<file path="src/rtl/rx_packet_assembler_if.sv">
// Byte-stream bus around the receive packet assembler: classifier-side input,
// consumer-side valid/ready output, and the discard report.
interface rx_packet_assembler_if;
    logic       in_valid;
    logic [7:0] in_data;
    logic [5:0] in_type;
    logic       out_valid;
    logic       out_ready;
    logic [7:0] out_data;
    logic       out_sop;
    logic       out_eop;
    logic       out_dllp;
    logic       drop_pulse;
    logic [1:0] drop_cause;

    // Environment side: drives classifier bytes and consumer ready.
    modport master (
        output in_valid, in_data, in_type, out_ready,
        input  out_valid, out_data, out_sop, out_eop, out_dllp, drop_pulse, drop_cause
    );

    // Assembler side.
    modport slave (
        input  in_valid, in_data, in_type, out_ready,
        output out_valid, out_data, out_sop, out_eop, out_dllp, drop_pulse, drop_cause
    );
endinterface

</file>
<file path="src/rtl/rx_packet_assembler.sv">
// Store-and-forward receive packet buffer. Strips framing tokens, holds payload
// bytes until a clean end token commits the packet, and rewinds the write
// pointer to discard nullified, malformed or overflowing packets.
module rx_packet_assembler #(
    parameter int DEPTH    = 64,
    parameter int DLLP_LEN = 6
) (
    input  logic                 clk,
    input  logic                 rst_n,
    rx_packet_assembler_if.slave bus
);
    localparam int AW = $clog2(DEPTH);
    localparam int PW = AW + 1;
    localparam int LW = 16;

    localparam logic [5:0] T_DATA  = 6'b100000;
    localparam logic [5:0] T_TLPS  = 6'b010000;
    localparam logic [5:0] T_TLPE  = 6'b001000;
    localparam logic [5:0] T_DLLPE = 6'b000100;
    localparam logic [5:0] T_DLLPS = 6'b000010;
    localparam logic [5:0] T_EDB   = 6'b000001;

    typedef enum logic [1:0] {ST_IDLE, ST_TLP, ST_DLLP} state_t;
    typedef enum logic [1:0] {
        CAUSE_EDB = 2'd0, CAUSE_OVF = 2'd1, CAUSE_LEN = 2'd2, CAUSE_RESTART = 2'd3
    } cause_t;

    state_t        state, state_nxt;
    logic [PW-1:0] wr_ptr, wr_ptr_nxt;
    logic [PW-1:0] commit_ptr, commit_ptr_nxt;
    logic [PW-1:0] pkt_start, pkt_start_nxt;
    logic [PW-1:0] rd_ptr;
    logic [LW-1:0] len, len_nxt;
    logic          hold_valid, hold_valid_nxt;
    logic [7:0]    hold_data, hold_data_nxt;
    logic          ovf, ovf_nxt;
    logic          drop_pulse, drop_pulse_nxt;
    cause_t        drop_cause, drop_cause_nxt;
    logic          first_flag;

    // Entry layout: {kind, last, data}.
    logic [9:0]    mem [DEPTH];
    logic          mem_we;
    logic [AW-1:0] mem_waddr;
    logic [9:0]    mem_wdata;
    logic [9:0]    rd_data;

    logic          tok_data, tok_tlps, tok_tlpe, tok_dllpe, tok_dllps, tok_edb;
    logic          tok_start, tok_end;
    logic [PW-1:0] used;
    logic          room, end_ok, len_ok, commit_ok, pop;

    // Token decode and space/commit qualification.
    always_comb begin
        tok_data  = bus.in_valid && (bus.in_type == T_DATA);
        tok_tlps  = bus.in_valid && (bus.in_type == T_TLPS);
        tok_tlpe  = bus.in_valid && (bus.in_type == T_TLPE);
        tok_dllpe = bus.in_valid && (bus.in_type == T_DLLPE);
        tok_dllps = bus.in_valid && (bus.in_type == T_DLLPS);
        tok_edb   = bus.in_valid && (bus.in_type == T_EDB);
        tok_start = tok_tlps || tok_dllps;
        tok_end   = tok_tlpe || tok_dllpe;
        // Free-space check uses the pre-pop read pointer.
        used      = wr_ptr - rd_ptr;
        room      = (used != PW'(DEPTH));
        end_ok    = ((state == ST_TLP) && tok_tlpe) || ((state == ST_DLLP) && tok_dllpe);
        len_ok    = (len != '0) && ((state != ST_DLLP) || (len == LW'(DLLP_LEN)));
        commit_ok = end_ok && len_ok && !ovf && room;
    end

    // Write FSM state register.
    // NOTE: sequential state uses non-blocking assignments so every flop samples pre-edge values.
    always_ff @(posedge clk) begin
        if (!rst_n) state <= ST_IDLE;
        else        state <= state_nxt;
    end

    // Write FSM next-state: a start token always opens a packet; end/edb close it.
    always_comb begin
        state_nxt = state;
        if (tok_tlps)
            state_nxt = ST_TLP;
        else if (tok_dllps)
            state_nxt = ST_DLLP;
        else if ((state != ST_IDLE) && (tok_end || tok_edb))
            state_nxt = ST_IDLE;
    end

    // Write FSM outputs: hold-register staging, buffer writes, commit and discard.
    always_comb begin
        // NOTE: every signal gets a default first so no path leaves it unassigned (no latches).
        wr_ptr_nxt     = wr_ptr;
        commit_ptr_nxt = commit_ptr;
        pkt_start_nxt  = pkt_start;
        len_nxt        = len;
        hold_valid_nxt = hold_valid;
        hold_data_nxt  = hold_data;
        ovf_nxt        = ovf;
        drop_pulse_nxt = 1'b0;
        drop_cause_nxt = CAUSE_EDB;
        mem_we         = 1'b0;
        mem_waddr      = wr_ptr[AW-1:0];
        mem_wdata      = {state == ST_DLLP, 1'b0, hold_data};

        if (tok_start) begin
            if (state != ST_IDLE) begin
                drop_pulse_nxt = 1'b1;
                drop_cause_nxt = CAUSE_RESTART;
                wr_ptr_nxt     = pkt_start;
            end else begin
                pkt_start_nxt  = wr_ptr;
            end
            len_nxt        = '0;
            ovf_nxt        = 1'b0;
            hold_valid_nxt = 1'b0;
        end else if (state != ST_IDLE) begin
            if (tok_data) begin
                len_nxt = (len == '1) ? len : len + 1'b1;
                if (!hold_valid) begin
                    hold_valid_nxt = 1'b1;
                    hold_data_nxt  = bus.in_data;
                end else if (room && !ovf) begin
                    mem_we        = 1'b1;
                    wr_ptr_nxt    = wr_ptr + 1'b1;
                    hold_data_nxt = bus.in_data;
                end else begin
                    ovf_nxt = 1'b1;
                end
            end else if (tok_end || tok_edb) begin
                hold_valid_nxt = 1'b0;
                len_nxt        = '0;
                ovf_nxt        = 1'b0;
                if (tok_end && commit_ok) begin
                    mem_we         = 1'b1;
                    mem_wdata[8]   = 1'b1;
                    wr_ptr_nxt     = wr_ptr + 1'b1;
                    commit_ptr_nxt = wr_ptr + 1'b1;
                end else begin
                    wr_ptr_nxt     = pkt_start;
                    drop_pulse_nxt = 1'b1;
                    if (tok_edb)
                        drop_cause_nxt = CAUSE_EDB;
                    else if (ovf || (end_ok && len_ok))
                        drop_cause_nxt = CAUSE_OVF;
                    else
                        drop_cause_nxt = CAUSE_LEN;
                end
            end
        end
    end

    // Write-side datapath registers.
    always_ff @(posedge clk) begin
        if (!rst_n) begin
            wr_ptr     <= '0;
            commit_ptr <= '0;
            pkt_start  <= '0;
            len        <= '0;
            hold_valid <= 1'b0;
            hold_data  <= '0;
            ovf        <= 1'b0;
            drop_pulse <= 1'b0;
            drop_cause <= CAUSE_EDB;
        end else begin
            wr_ptr     <= wr_ptr_nxt;
            commit_ptr <= commit_ptr_nxt;
            pkt_start  <= pkt_start_nxt;
            len        <= len_nxt;
            hold_valid <= hold_valid_nxt;
            hold_data  <= hold_data_nxt;
            ovf        <= ovf_nxt;
            drop_pulse <= drop_pulse_nxt;
            drop_cause <= drop_cause_nxt;
        end
    end

    // Packet buffer storage.
    // NOTE: the array is not reset; pointers alone decide which entries are meaningful.
    always_ff @(posedge clk) begin
        if (mem_we) mem[mem_waddr] <= mem_wdata;
    end

    // Read side: pop pointer and start-of-packet tracking.
    always_ff @(posedge clk) begin
        if (!rst_n) begin
            rd_ptr     <= '0;
            first_flag <= 1'b1;
        end else if (pop) begin
            rd_ptr     <= rd_ptr + 1'b1;
            first_flag <= rd_data[8];
        end
    end

    // First-word fall-through output; fields forced low when nothing is committed.
    always_comb begin
        rd_data        = mem[rd_ptr[AW-1:0]];
        bus.out_valid  = (rd_ptr != commit_ptr);
        pop            = bus.out_valid && bus.out_ready;
        bus.out_data   = bus.out_valid ? rd_data[7:0] : 8'h00;
        bus.out_eop    = bus.out_valid && rd_data[8];
        bus.out_dllp   = bus.out_valid && rd_data[9];
        bus.out_sop    = bus.out_valid && first_flag;
        bus.drop_pulse = drop_pulse;
        bus.drop_cause = drop_cause;
    end
endmodule
</file>
<file path="src/flat_wrapper.sv">
// flat-port wrapper written by rule: the top's interface ports become plain ports
module rx_packet_assembler_flat 
#(
    parameter int DEPTH    = 64,
    parameter int DLLP_LEN = 6
)
  (clk, rst_n, bus_in_valid, bus_in_data, bus_in_type, bus_out_ready, bus_out_valid, bus_out_data, bus_out_sop, bus_out_eop, bus_out_dllp, bus_drop_pulse, bus_drop_cause);
  rx_packet_assembler_if bus_i ();
  input  logic clk;
  input  logic rst_n;
  input wire logic [$bits(bus_i.in_valid)-1:0] bus_in_valid;
  input wire logic [$bits(bus_i.in_data)-1:0] bus_in_data;
  input wire logic [$bits(bus_i.in_type)-1:0] bus_in_type;
  input wire logic [$bits(bus_i.out_ready)-1:0] bus_out_ready;
  output wire logic [$bits(bus_i.out_valid)-1:0] bus_out_valid;
  output wire logic [$bits(bus_i.out_data)-1:0] bus_out_data;
  output wire logic [$bits(bus_i.out_sop)-1:0] bus_out_sop;
  output wire logic [$bits(bus_i.out_eop)-1:0] bus_out_eop;
  output wire logic [$bits(bus_i.out_dllp)-1:0] bus_out_dllp;
  output wire logic [$bits(bus_i.drop_pulse)-1:0] bus_drop_pulse;
  output wire logic [$bits(bus_i.drop_cause)-1:0] bus_drop_cause;
  assign bus_i.in_valid = bus_in_valid;
  assign bus_i.in_data = bus_in_data;
  assign bus_i.in_type = bus_in_type;
  assign bus_i.out_ready = bus_out_ready;
  assign bus_out_valid = bus_i.out_valid;
  assign bus_out_data = bus_i.out_data;
  assign bus_out_sop = bus_i.out_sop;
  assign bus_out_eop = bus_i.out_eop;
  assign bus_out_dllp = bus_i.out_dllp;
  assign bus_drop_pulse = bus_i.drop_pulse;
  assign bus_drop_cause = bus_i.drop_cause;
  rx_packet_assembler #(.DEPTH(DEPTH), .DLLP_LEN(DLLP_LEN)) u_core (.clk(clk), .rst_n(rst_n), .bus(bus_i));
endmodule
</file>
<file path="config.mk">
export PLATFORM = asap7
export DESIGN_NAME = rx_packet_assembler_flat
export DESIGN_NICKNAME = d
export VERILOG_FILES = /design/src/rtl/rx_packet_assembler_if.sv /design/src/rtl/rx_packet_assembler.sv /design/src/flat_wrapper.sv
export SDC_FILE = /design/constraint.sdc
export NUM_CORES = 1
export LEC_CHECK = 0
export ABC_AREA = 1
export BUFFER_PORTS_ARGS = -buffer_cell BUFx3_ASAP7_75t_R
export CORE_UTILIZATION = 69
export CORNER = WC
export DETAILED_ROUTE_END_ITERATION = 8
export PLACE_DENSITY_LB_ADDON = 0.12
export SKIP_LAST_GASP = 1
export SLEW_MARGIN = 5
export SYNTH_ARGS = -nofsm -noshare
export SYNTH_HDL_FRONTEND = slang
export SYNTH_SLANG_ARGS = --single-unit
</file>
<file path="constraint.sdc">
# times in ps, capacitances in fF
create_clock -name clk -period 1050 [get_ports clk]
set_input_delay 52.5 -clock clk [delete_from_list [all_inputs] [get_ports clk]]
set_output_delay 52.5 -clock clk [all_outputs]
set_load 2 [all_outputs]
</file>
==> metrics.md, run 1 <==
| Metric | Value |
|---|---|
| Status | complete, but fails checks |
| Violated checks | slew limit |
| Synth area leaders | DFFHQNx1 (37%), OAI21x1 (28%), AO21x1 (14%), INVx1 (5.6%), BUFx2 (3.9%) |
| Distinct cells, synth | 34 |
| Storage element area | 206.2 sq um |
| Final wirelength | 11,910 um |
| Startpoint Class | flip-flop |
| Worst path slowest cell | DFFHQNx3 |
| Ys async rst share | 0 |
| Worst path arrival time | 892 ps |
| Clk root buf | BUFx8 |
| Ys Warns | 1 |
| Initial DRT Pass Iterations | 4 |
| Vias per cell | 8.289 |
| Fin crit share | 0.8997 |
| Total GRT Usage | 0.1525 |
| Starting density of the core | 0.6989 |
| Final setup viols | 0 |
| Number of filler instances in the final layout | 4,359 |
| Clock Tree Buf Depth | 3 |
| TNS Setup | 0 ps |
| Post-synthesis cell count | 4,554 |
| Footprint of the multi-input gates | 282.2 sq um |
| Die Y | 30.40 um |
| Max_cap viols | 0 |
| DR DRC count | 0 |
| Worst path max stage delay | 188 ps |
| Finished Core Util | 0.7022 |
| Wl on M2 | 4245 um |
| GP Congestion | 0.5925 |
| Area Growth Syn to Fin | 0.4664% |
| Final hold vios | 0 |
| Number of global-route vias before repair | 33,520 |
| Std-Cell Rows | 104 |
| CTS tree | built |
| Most common flop cell mapped by yosys | DFFHQNx1 |
| Syn Area/Cell | 0.1222 sq um |
| Slew Viols, Final | 20 |
| Top sig layer | M5 |
| Initial drt markers | 944 |
| R2R cell count | 11 |
| Crit path capture type | primary output |
| Core area | 796.1 sq um |
| H-tree levels | 2 |
| Syn_nets | 4,572 |
| Clk sinks | 706 |
| Worst hold path class | in2reg |
| Total gr overflow | 0 |
| Antenna diodes | 0 |
| Leakage | 7.700 uW |
| Worst path cell trace | INVx4 -> BUFx2 -> AO21x1 -> OAI22x1 -> NAND2x1 -> AOI21x1 -> OAI21x1 -> AOI21x1 -> NOR2x1 -> NOR2x1 -> BUFx3 |
| Netlist Area Pre-Place | 556.4 sq um |
| CP max FO | 37 |
| Worst-path clk slew | 23 ps |
| PnR Total Power | 1116 uW |
| DIE WIDTH | 30.40 um |
| Max Fclk | 1059 MHz |
| Seq/Total Area, Yosys | 0.3700 |
| Worst EP required | 998 ps |
| I/O pins | 33 |
| Port Buf Inserts | 32 |
| Hold_sp | rst_n |
| Synth area leader | DFFHQNx1 |
| Via count | 38,106 |
| First-pass GRT wire length | 18,210 um |
| Num CTS Buffers | 40 |
| Flop2flop setup slack | 215 ps |
| PnR worst setup slack | 105.3 ps |
| CP Class | reg2out |
| Later-pin clock latency in the skew report | 138 ps |
| Top cell type's share of synthesized area | 0.3700 |
| Worst Skew | 14.34 ps |
| Peak VDD IR | 1.317 mV |
| Post-Place Cell Area | 540.2 sq um |
| Reg2Reg Capture Point | u_core.mem[17][5] |
| Pwr/cell area | 1997 mW/mm^2 |
| Reg-to-reg critical path startpoint | u_core.wr_ptr[3] |
| Worst-margin pin slew | 332.0 ps |
| # hold bufs at CTS | 25 |
| Largest net degree at the start of global routing | 101 |
| Antenna viol nets, final | 0 |
| DR WL M4 | 1435 um |
| Drt wl/cell | 2.591 um |
| Pre-CTS WS | 239.3 ps |
| RSZ-0062 raised after global routing | no |
| Post_cts resized | 0 |
| Hold path depth | 3 |
| M3 WL | 6064 um |
| WHS Endpoint | u_core.rd_ptr[0] |
| Post-DP HPWL | 7470 um |
| Headroom to the max-slew limit | -0.03735 |
| Design area | 559.0 sq um |
| Post-CTS Setup Inserts | 0 |
| Synth Register Bits | 706 |
| Min cycle time layout | 944.7 ps |
| Ratio of cells with drive above 1 in the final layout | 0.1001 |
| Post-layout net count | 4,324 |
| Die area | 923.9 sq um |
sequential cells by signal, summed over array words and instances, names as in the netlist, named ones only:
name	cells
u_core.bus.drop_cause	2
u_core.commit_ptr	7
u_core.wr_ptr	7
u_core.hold_valid	1
u_core.state	2
u_core.len	16
u_core.hold_data	8
u_core.ovf	1
u_core.bus.drop_pulse	1
u_core.first_flag	1
u_core.rd_ptr	7
u_core.pkt_start	7
u_core.mem	640
cell usage after synthesis, drive strengths merged (24+ instances only):
| library cell | count |
|---|---|
| INV | 716 |
| BUF | 445 |
| NOR2 | 74 |
| AND2 | 51 |
| NAND2 | 78 |
| AOI21 | 94 |
| OR2 | 65 |
| AND3 | 42 |
| AO21 | 864 |
| NAND3 | 24 |
| DFFHQN | 706 |
| OAI21 | 1319 |
cell families (layout without fill, tap and decap cells):
| group | Yosys count | count (layout) | synth area share |
|---|---|---|---|
| flops | 706 | 706 | 0.3700 |
| buf+inv | 1161 | 943 | 0.1227 |
| simple gates | 357 | 357 | 0.06276 |
| compound gates | 2315 | 2315 | 0.4401 |
| xor+xnor | 15 | 15 | 0.004350 |
report_power, final:
group | internal (uW) | switching, uW | leakage (uW)
registers | 628 | 0.0554 | 1.78
clock network | 255 | 219 | 0.357
logic | 2.89 | 3.98 | 5.56
total | 886 | 223 | 7.70
metal layers:
metal | vias up | global-route usage
M5 | 0 | 0.01642
M7 | - | 0
M4 | 114 | 0.02270
M3 | 2413 | 0.3232
M2 | 21126 | 0.3751
M1 | 14453 | -
M6 | 0 | 0
worst max path at each step:
stage,from,end,cells after the start
floorplan,u_core.wr_ptr[1],u_core.mem[48][0],12
global placement,bus_in_type[1],u_core.mem[17][5],13
detailed placement,bus_in_type[1],u_core.mem[17][1],13
CTS,flip-flop,bus_out_eop,11
global route,flip-flop,bus_out_eop,11
finish,flip-flop,bus_out_eop,11
cell usage in the layout, fill, tap and decap left out, drive strengths merged:
cell | netlist | final
AND2 | 51 | 51
AND3 | 42 | 42
AND4 | 6 | 6
AO21 | 864 | 864
AOI21 | 94 | 94
AOI211 | 2 | 2
BUF | 445 | 220
DFFHQN | 706 | 706
INV | 716 | 723
NAND2 | 78 | 78
NAND3 | 24 | 24
NOR2 | 74 | 74
NOR3 | 5 | 5
OA21 | 20 | 20
OA211 | 8 | 8
OAI21 | 1319 | 1319
OAI22 | 8 | 8
OR2 | 65 | 65
OR3 | 11 | 11
OR4 | 1 | 1
XNOR2 | 8 | 8
XOR2 | 7 | 7
worst max-delay path, delay by kind of cell, from the launching register on:
kind	cells	cell delay [ps]
simple gates	3	101
compound gates	5	163
buf+inv	3	258
flops	1	188
metrics by stage:
step,hold slack (ps),cells
after floorplan,78.87,4554
after global placement,89.00,4500
after detailed placement,89.58,4500
after CTS,1.246,4597
after global routing,1.803,4597
final,7.081,4597
area by class of cell:
class	count	share of cell area
inverter	716	0.05731
multi-input combinational	2687	0.5049
sequential	706	0.3689
clock inverter	7	0.001043
tap	261	0.01362
clock buffer	65	0.02932
timing repair buffer	155	0.02488
Note: power is estimated with default switching activity, not from simulation.
==> run 2, diff against run 1 <==
- ABC_AREA: 1 -> 0
- CORE_UTILIZATION: 69 -> 68
==> run 2 against run 1 <==
  * The run now ends clean
  * Global-route usage up 0.77 points
  * Critical path depth decreased by 2
  * Clock skew increased by 4.8 ps
  * First-iteration DRC count decreased by 3.2%
==> metrics.md, run 2 <==
| Metric | Value |
|---|---|
| Num CTS Buffers | 40 (unchanged) |
| Synth Register Bits | 706 (unchanged) |
| Syn_nets | 4,158 (-9.1%) |
| Max Fclk | 1015 MHz (-4.1%) |
| Number of global-route vias before repair | 31,792 (-5.2%) |
| Total GRT Usage | 0.1602 (+0.007699) |
| Later-pin clock latency in the skew report | 145 ps (+7 ps) |
| Max_cap viols | 0 (unchanged) |
| Synth area leaders | DFFHQNx1 (39%), AOI21x1 (13%), AND2x2 (11%), OA211x2 (7.6%), NAND2x1 (7.5%) |
| Design area | 531.5 sq um (-4.9%) |
| Drt wl/cell | 2.902 um (+12%) |
| Ys Warns | 1 (unchanged) |
| CP max FO | 98 (+160%) |
| Initial drt markers | 914 (-3.2%) |
| Sequential share of power | 0.559 (-0.005) |
| H-tree levels | 2 (unchanged) |
| Final wirelength | 12,190 um (+2.3%) |
| Die area | 887.7 sq um (-3.9%) |
| Pre-CTS WS | 261.4 ps (+22.10 ps) |
| Largest net degree at the start of global routing | 99 (-2.0%) |
| Status | complete, no violations |
| Via count | 36,172 (-5.1%) |
| Clock group share of total power | 0.425 (about the same) |
| Pwr/cell area | 2132 mW/mm^2 (+6.7%) |
| Die Y | 29.79 um (-2.0%) |
| Starting density of the core | 0.6872 (-0.01167) |
| Ys async rst share | 0 (unchanged) |
| Post_cts resized | 0 (unchanged) |
| Total gr overflow | 0 (unchanged) |
| Antenna diodes | 0 (unchanged) |
| Final hold vios | 0 (unchanged) |
| Worst path slowest cell | DFFHQNx3 |
| I/O pins | 33 (unchanged) |
| Vias per cell | 8.612 (+3.9%) |
| Worst path arrival time | 933 ps (+41 ps) |
| Post-layout net count | 3,932 (-9.1%) |
| Worst-path clk slew | 24 ps (about the same) |
| Netlist Area Pre-Place | 525.3 sq um (-5.6%) |
| PnR worst setup slack | 64.63 ps (-40.69 ps) |
| Worst path cell trace | INVx6 -> BUFx6f -> NAND2x1 -> OA211x2 -> OR4x1 -> OA21x2 -> AO221x1 -> AND2x2 -> BUFx3 |
| Most common flop cell mapped by yosys | DFFHQNx1 |
| Post-synth top cells | DFFHQNx1 (706), AND2x2 (653), AOI21x1 (574), NAND2x1 (450), INVx1 (348) |
| Combinational power share | 0.016 (+0.005) |
| Fin crit share | 0.9385 (+0.03876) |
| Initial DRT Pass Iterations | 6 (+2) |
| CP top delay family | buffers and inverters |
| Worst path max stage delay | 176 ps (-11 ps) |
| Finished Core Util | 0.6953 (-0.006903) |
| Min cycle time layout | 985.4 ps (+40.69 ps) |
| Worst EP required | 998 ps (about the same) |
| Antenna viol nets, final | 0 (unchanged) |
| Sw frac | 0.2017 (+0.001964) |
| Most common cell in the synthesized netlist | DFFHQNx1 |
| DIE WIDTH | 29.79 um (-2.0%) |
| Headroom to the max-slew limit | 0.06290 (+0.1003) |
| Worst-margin pin slew | 299.9 ps (-32.08 ps) |
| Adder-Cell Fraction of Synth Area | 0 (unchanged) |
| CP Class | reg2out |
| Startpoint Class | flip-flop |
| Max reg flops | 640 (unchanged) |
| Clk root buf | BUFx8 |
| Leakage | 7.745 uW (+0.58%) |
| Post-synthesis cell count | 4,140 (-9.1%) |
| Worst Skew | 19.17 ps (+4.823 ps) |
| Buf/Inv on CP | 3 (unchanged) |
| Commonest non-fill, non-tap cell in the layout | DFFHQNx1 |
| Clk sinks | 706 (unchanged) |
| Most frequent cells in the layout | DFFHQNx1 (694), AND2x2 (653), AOI21x1 (574), NAND2x1 (450), INVx1 (346) |
| First-pass GRT wire length | 18,070 um (-0.73%) |
| Post-Place Cell Area | 512.6 sq um (-5.1%) |
| Ratio of cells with drive above 1 in the final layout | 0.3481 (+0.2480) |
| GP Congestion | 0.6171 (+4.2%) |
| Slew Viols, Final | 0 (-100%) |
| Top cell type's share of synthesized area | 0.3919 (+0.02187) |
| Syn Area/Cell | 0.1269 sq um (+3.9%) |
| Distinct cells, synth | 40 (+18%) |
| Final Non-Filler Cells | 4,200 (-8.6%) |
| Largest register by flop count | u_core.mem |
| Placed Cells incl. Taps | 4,107 (-8.7%) |
| Worst hold path class | in2reg |
| Port Buf Inserts | 32 (unchanged) |
| Synth area leader | DFFHQNx1 |
| Final setup viols | 0 (unchanged) |
| Largest family of logic cells by synthesized area | compound AO/OA/AOI/OAI gates |
| Post-synthesis xor/xnor area fraction | 0.007327 (+0.002977) |
| DR DRC count | 0 (unchanged) |
| Peak VDD IR | 1.426 mV (+8.3%) |
| RSZ-0062 raised after global routing | no |
| Clock Tree Buf Depth | 3 (unchanged) |
| Core area | 764.4 sq um (-4.0%) |
| Area Growth Syn to Fin | 1.169% |
| TNS Setup | 0 ps (unchanged) |
| Largest registers | u_core.mem: 640 flops, u_core.len: 16 flops, u_core.hold_data: 8 flops |
| Int Pwr | 896.8 uW (+1.2%) |
| Simple-gate share of the synthesized area | 0.2560 (+0.1932) |
| Std-Cell Rows | 102 (-1.9%) |
| P_sw | 228.5 uW (+2.5%) |
| Post-DP HPWL | 7916 um (+6.0%) |
| Crit path capture type | primary output |
| Post-synthesis compound-gate area fraction | 0.2623 (-0.1779) |
| Number of filler instances in the final layout | 3,884 (-11%) |
| Seq/Total Area, Yosys | 0.3919 (+0.02187) |
| CTS tree | built |
[run 2: per-stage QoR]
| stage | hold slack [ps] | power (uW) |
|---|---|---|
| 2_1_floorplan | 79.28 | 669.6 |
| 3_3_place_gp | 81.27 | 671.0 |
| 3_5_place_dp | 81.70 | 671.3 |
| 4_1_cts | 2.889 | 1132 |
| 5_1_grt | 2.874 | 1149 |
| 6_report | 8.952 | 1133 |
[run 2: final cells by class]
cell class,instances,area [sq um],area share
timing repair buffer,100,8.981,0.01690
multi-input combinational,2717,276.1,0.5195
tap,256,7.465,0.01405
clock buffer,64,16.56,0.03117
clock inverter,8,0.7582,0.001427
inverter,349,15.38,0.02894
sequential,706,206.2,0.3880
[run 2: power by group through the flow]
stage / Sequential [uW] / Clock [uW] / Combinational [uW]
after floorplan: 653 / 0 / 16.5
after global placement: 654 / 0 / 17.2
after detailed placement: 654 / 0 / 17.5
after CTS: 633 / 480 / 18.5
after global routing: 633 / 497 / 19.1
final: 633 / 482 / 18.6
[run 2: metal layers]
layer / up-vias / wire, um / track usage / part of all wire
M3: 2654 / 6054 / 0.3343 / 0.50
M7: - / 0 / 0 / 0
M1: 13313 / - / - / -
M5: 0 / 228 / 0.02185 / 0.019
M4: 184 / 1583 / 0.03626 / 0.13
M2: 20021 / 4321 / 0.3860 / 0.35
M6: 0 / 0 / 0 / 0
[run 2: path summary, 6_finish.rpt]
| kind | slack [ps] | depth (start not counted) | from | end |
|---|---|---|---|---|
| hold reg to reg | 82 | 1 | u_core.mem[5][4] | u_core.mem[5][4] |
| hold / removal | 9 | 5 | bus_in_type[5] | u_core.state[0] |
| setup reg to reg | 230 | 8 | u_core.wr_ptr[4] | u_core.mem[43][6] |
| setup / recovery | 65 | 9 | flip-flop | bus_out_eop |
[run 2: cell families (layout without fill, tap and decap cells)]
kind of cell,after synthesis,count (layout)
buffers and inverters,717,521
xor gates and xnor gates,24,24
DFF,706,706
and+or+nand+nor,1522,1522
AOI/OAI and AO/OA,1171,1171
[run 2: tightest hold or removal path: stages]
cell and delay, ps:
BUFx3 22, OR3x1 27, OR4x1 30, BUFx2 29, AOI21x1 13
[run 2: timing repair]
action / CTS / global route
endpoints found under the hold margin: 32 / 0
setup buffers: 0 / 0
hold buffers: 21 / 0
==> run 3, diff against run 2 <==
- CORE_UTILIZATION: 68 -> 57
- SKIP_LAST_GASP: 1 -> not set
- clock period: 1050 -> 840 ps (I/O delays scaled with it)
==> run 3 against run 2 <==
  * Routed wire length hardly changed
  * Final cell count is 1.8% higher
  * Clock power is 33% higher
  * Power is 28% higher
  * Clock-buffer cell count is 1 lower
  * Non-clock buffer count is 45 higher
  * Critical endpoint unchanged
  * Sequential cell count stayed put
  * Setup slack worse by 48 ps
  * Sequential power is 25% higher
  * Hold slack better by 4.2 ps
==> metrics.md, run 3 (same netlist as run 2, synthesis figures left out) <==
| Metric | Value |
|---|---|
| Number of filler instances in the final layout | 4,794 (+23%) |
| DIE WIDTH | 32.36 um (+8.6%) |
| Ratio of cells with drive above 1 in the final layout | 0.3561 (+0.007999) |
| Drt wl/cell | 2.849 um (-1.8%) |
| Status | complete, no violations |
| Design area | 537.7 sq um (+1.2%) |
| Most frequent cells in the layout | DFFHQNx1 (694), AND2x2 (653), AOI21x1 (574), NAND2x1 (450), INVx1 (346) |
| Final wirelength | 12,180 um (about the same) |
| H-tree levels | 2 (unchanged) |
| CP max FO | 15 (-85%) |
| DR WL M4 | 1152 um (-27%) |
| Initial drt markers | 803 (-12%) |
| Post-Place Cell Area | 516.3 sq um (+0.73%) |
| Num CTS Buffers | 41 (+2.5%) |
| Peak VDD IR | 1.473 mV (+3.3%) |
| Startpoint Class | flip-flop |
| Commonest non-fill, non-tap cell in the layout | DFFHQNx1 |
| Min cycle time layout | 823.5 ps |
| Final Non-Filler Cells | 4,274 (+1.8%) |
| Worst-path clk slew | 24 ps (about the same) |
| Clk root buf | BUFx8 |
| Initial DRT Pass Iterations | 4 (-2) |
| TNS Setup | 0 ps (unchanged) |
| Fin crit share | 0.9803 |
| Hold path depth | 5 (unchanged) |
| Worst path arrival time | 781 ps (-151 ps) |
| Wl on M2 | 4934 um (+14%) |
| Area Growth Syn to Fin | 2.365% |
| Die area | 0.001047 sq mm (+18%) |
| Max_cap viols | 0 (unchanged) |
| Crit path capture type | primary output |
| Worst hold path class | in2reg |
| CP Class | reg2out |
| Max Fclk | 1214 MHz |
| Die Y | 32.36 um (+8.6%) |
| Max reg flops | 640 (unchanged) |
| Leakage | 7.898 uW (+2.0%) |
| Worst Skew | 15.48 ps (-3.683 ps) |
| Total gr overflow | 0 (unchanged) |
| M3 WL | 5796 um (-4.3%) |
| Post-layout net count | 3,978 (+1.2%) |
| First-pass GRT wire length | 17,970 um (-0.59%) |
| Largest registers | u_core.mem: 640 flops, u_core.len: 16 flops, u_core.hold_data: 8 flops |
| Clock Tree Buf Depth | 3 (unchanged) |
| Via count | 35,512 (-1.8%) |
| Largest net degree at the start of global routing | 87 (-12%) |
| I/O pins | 33 (unchanged) |
| Placed Cells incl. Taps | 4,166 (+1.4%) |
| Port Buf Inserts | 32 (unchanged) |
| Vias per cell | 8.309 (-3.5%) |
| GP Congestion | 0.5993 (-2.9%) |
| Antenna viol nets, final | 0 (unchanged) |
| Later-pin clock latency in the skew report | 142 ps (-2 ps) |
| Starting density of the core | 0.5734 (-0.1138) |
| Worst EP required | 798 ps (-200 ps) |
| Final setup viols | 0 (unchanged) |
| CTS tree | built |
| Pwr/cell area | 2701 mW/mm^2 (+27%) |
| Final hold vios | 0 (unchanged) |
| Headroom to the max-slew limit | 0.05874 (-0.004160) |
| Number of global-route vias before repair | 30,439 (-4.3%) |
| Clk sinks | 706 (unchanged) |
| DR DRC count | 0 (unchanged) |
| Std-Cell Rows | 112 (+9.8%) |
| Post-DP HPWL | 7972 um (+0.71%) |
| Core area | 916.1 sq um (+20%) |
| Largest register by flop count | u_core.mem |
| Worst-margin pin slew | 301.2 ps (+1.331 ps) |
| Antenna diodes | 0 (unchanged) |
| Slew Viols, Final | 0 (unchanged) |
| Total GRT Usage | 0.1373 (-0.02290) |
| RSZ-0062 raised after global routing | no |
| R2R cell count | 8 (unchanged) |
[run 3: cell count changes in the layout (fill, tap and decap cells not counted), moves of 3 or more]
| cell | change |
|---|---|
| BUFx2 | +35 |
| BUFx3 | +3 |
| BUFx4f | -6 |
| BUFx5 | -5 |
| BUFx6f | +10 |
| INVx3 | +5 |
[run 3: where the power goes]
group	internal, uW	switching, uW
Clock	355	284
Sequential	785	2.84
Combinational	9.41	7.46
[run 3: timing repair]
action	in CTS	in global routing
pin swaps	0	1
hold endpoints to repair	31	0
setup endpoints to repair	1	7
setup buffers	1	0
hold buffers	31	0
gates resized for setup	0	7
cloned	0	0
[run 3: cell type report]
cell class / instances / area [sq um] / share of cell area
clock buffer: 63 / 17.67 / 0.03286
clock inverter: 13 / 1.108 / 0.002061
timing repair buffer: 145 / 13.05 / 0.02427
tap: 281 / 8.194 / 0.01524
multi-input combinational: 2717 / 276.1 / 0.5134
sequential: 706 / 206.2 / 0.3835
inverter: 349 / 15.41 / 0.02866
[run 3: critical path: stages, from the launching register on]
cell and delay (ps):
DFFHQNx3 157, BUFx6f 58, AND2x2 63, OA211x2 78, OR5x1 69, OA211x2 56
AO221x1 73, AND2x2 46, BUFx3 30
[run 3: final timing paths]
path / startpoint / end / slack, ps
worst max register to register: u_core.len[12] / u_core.mem[46][4] / 121
worst min-delay path: bus_out_ready / u_core.first_flag / 13
worst min register to register: u_core.mem[5][2] / u_core.mem[5][2] / 82
worst max-delay path: flip-flop / bus_out_eop / 17
[run 3: metrics by stage]
step,hold slack (ps),power (uW),setup slack (ps),utilization
3_5_place_dp,81.62,837.4,155.7,0.5636
3_3_place_gp,81.09,837.3,155.6,0.5636
5_1_grt,4.717,1479,0.2613,0.5870
4_1_cts,3.116,1455,4.144,0.5867
2_1_floorplan,74.61,835.0,278.0,-
6_report,13.11,1452,16.53,0.5870
[run 3: per-layer routing]
layer / share of wire / GRT usage / vias to the layer above
M1: - / - / 13408
M2: 0.41 / 0.3463 / 19962
M3: 0.48 / 0.2742 / 1965
M4: 0.095 / 0.02569 / 173
M5: 0.024 / 0.02283 / 4
M6: 0.000082 / 0 / 0
M7: 0 / 0 / -
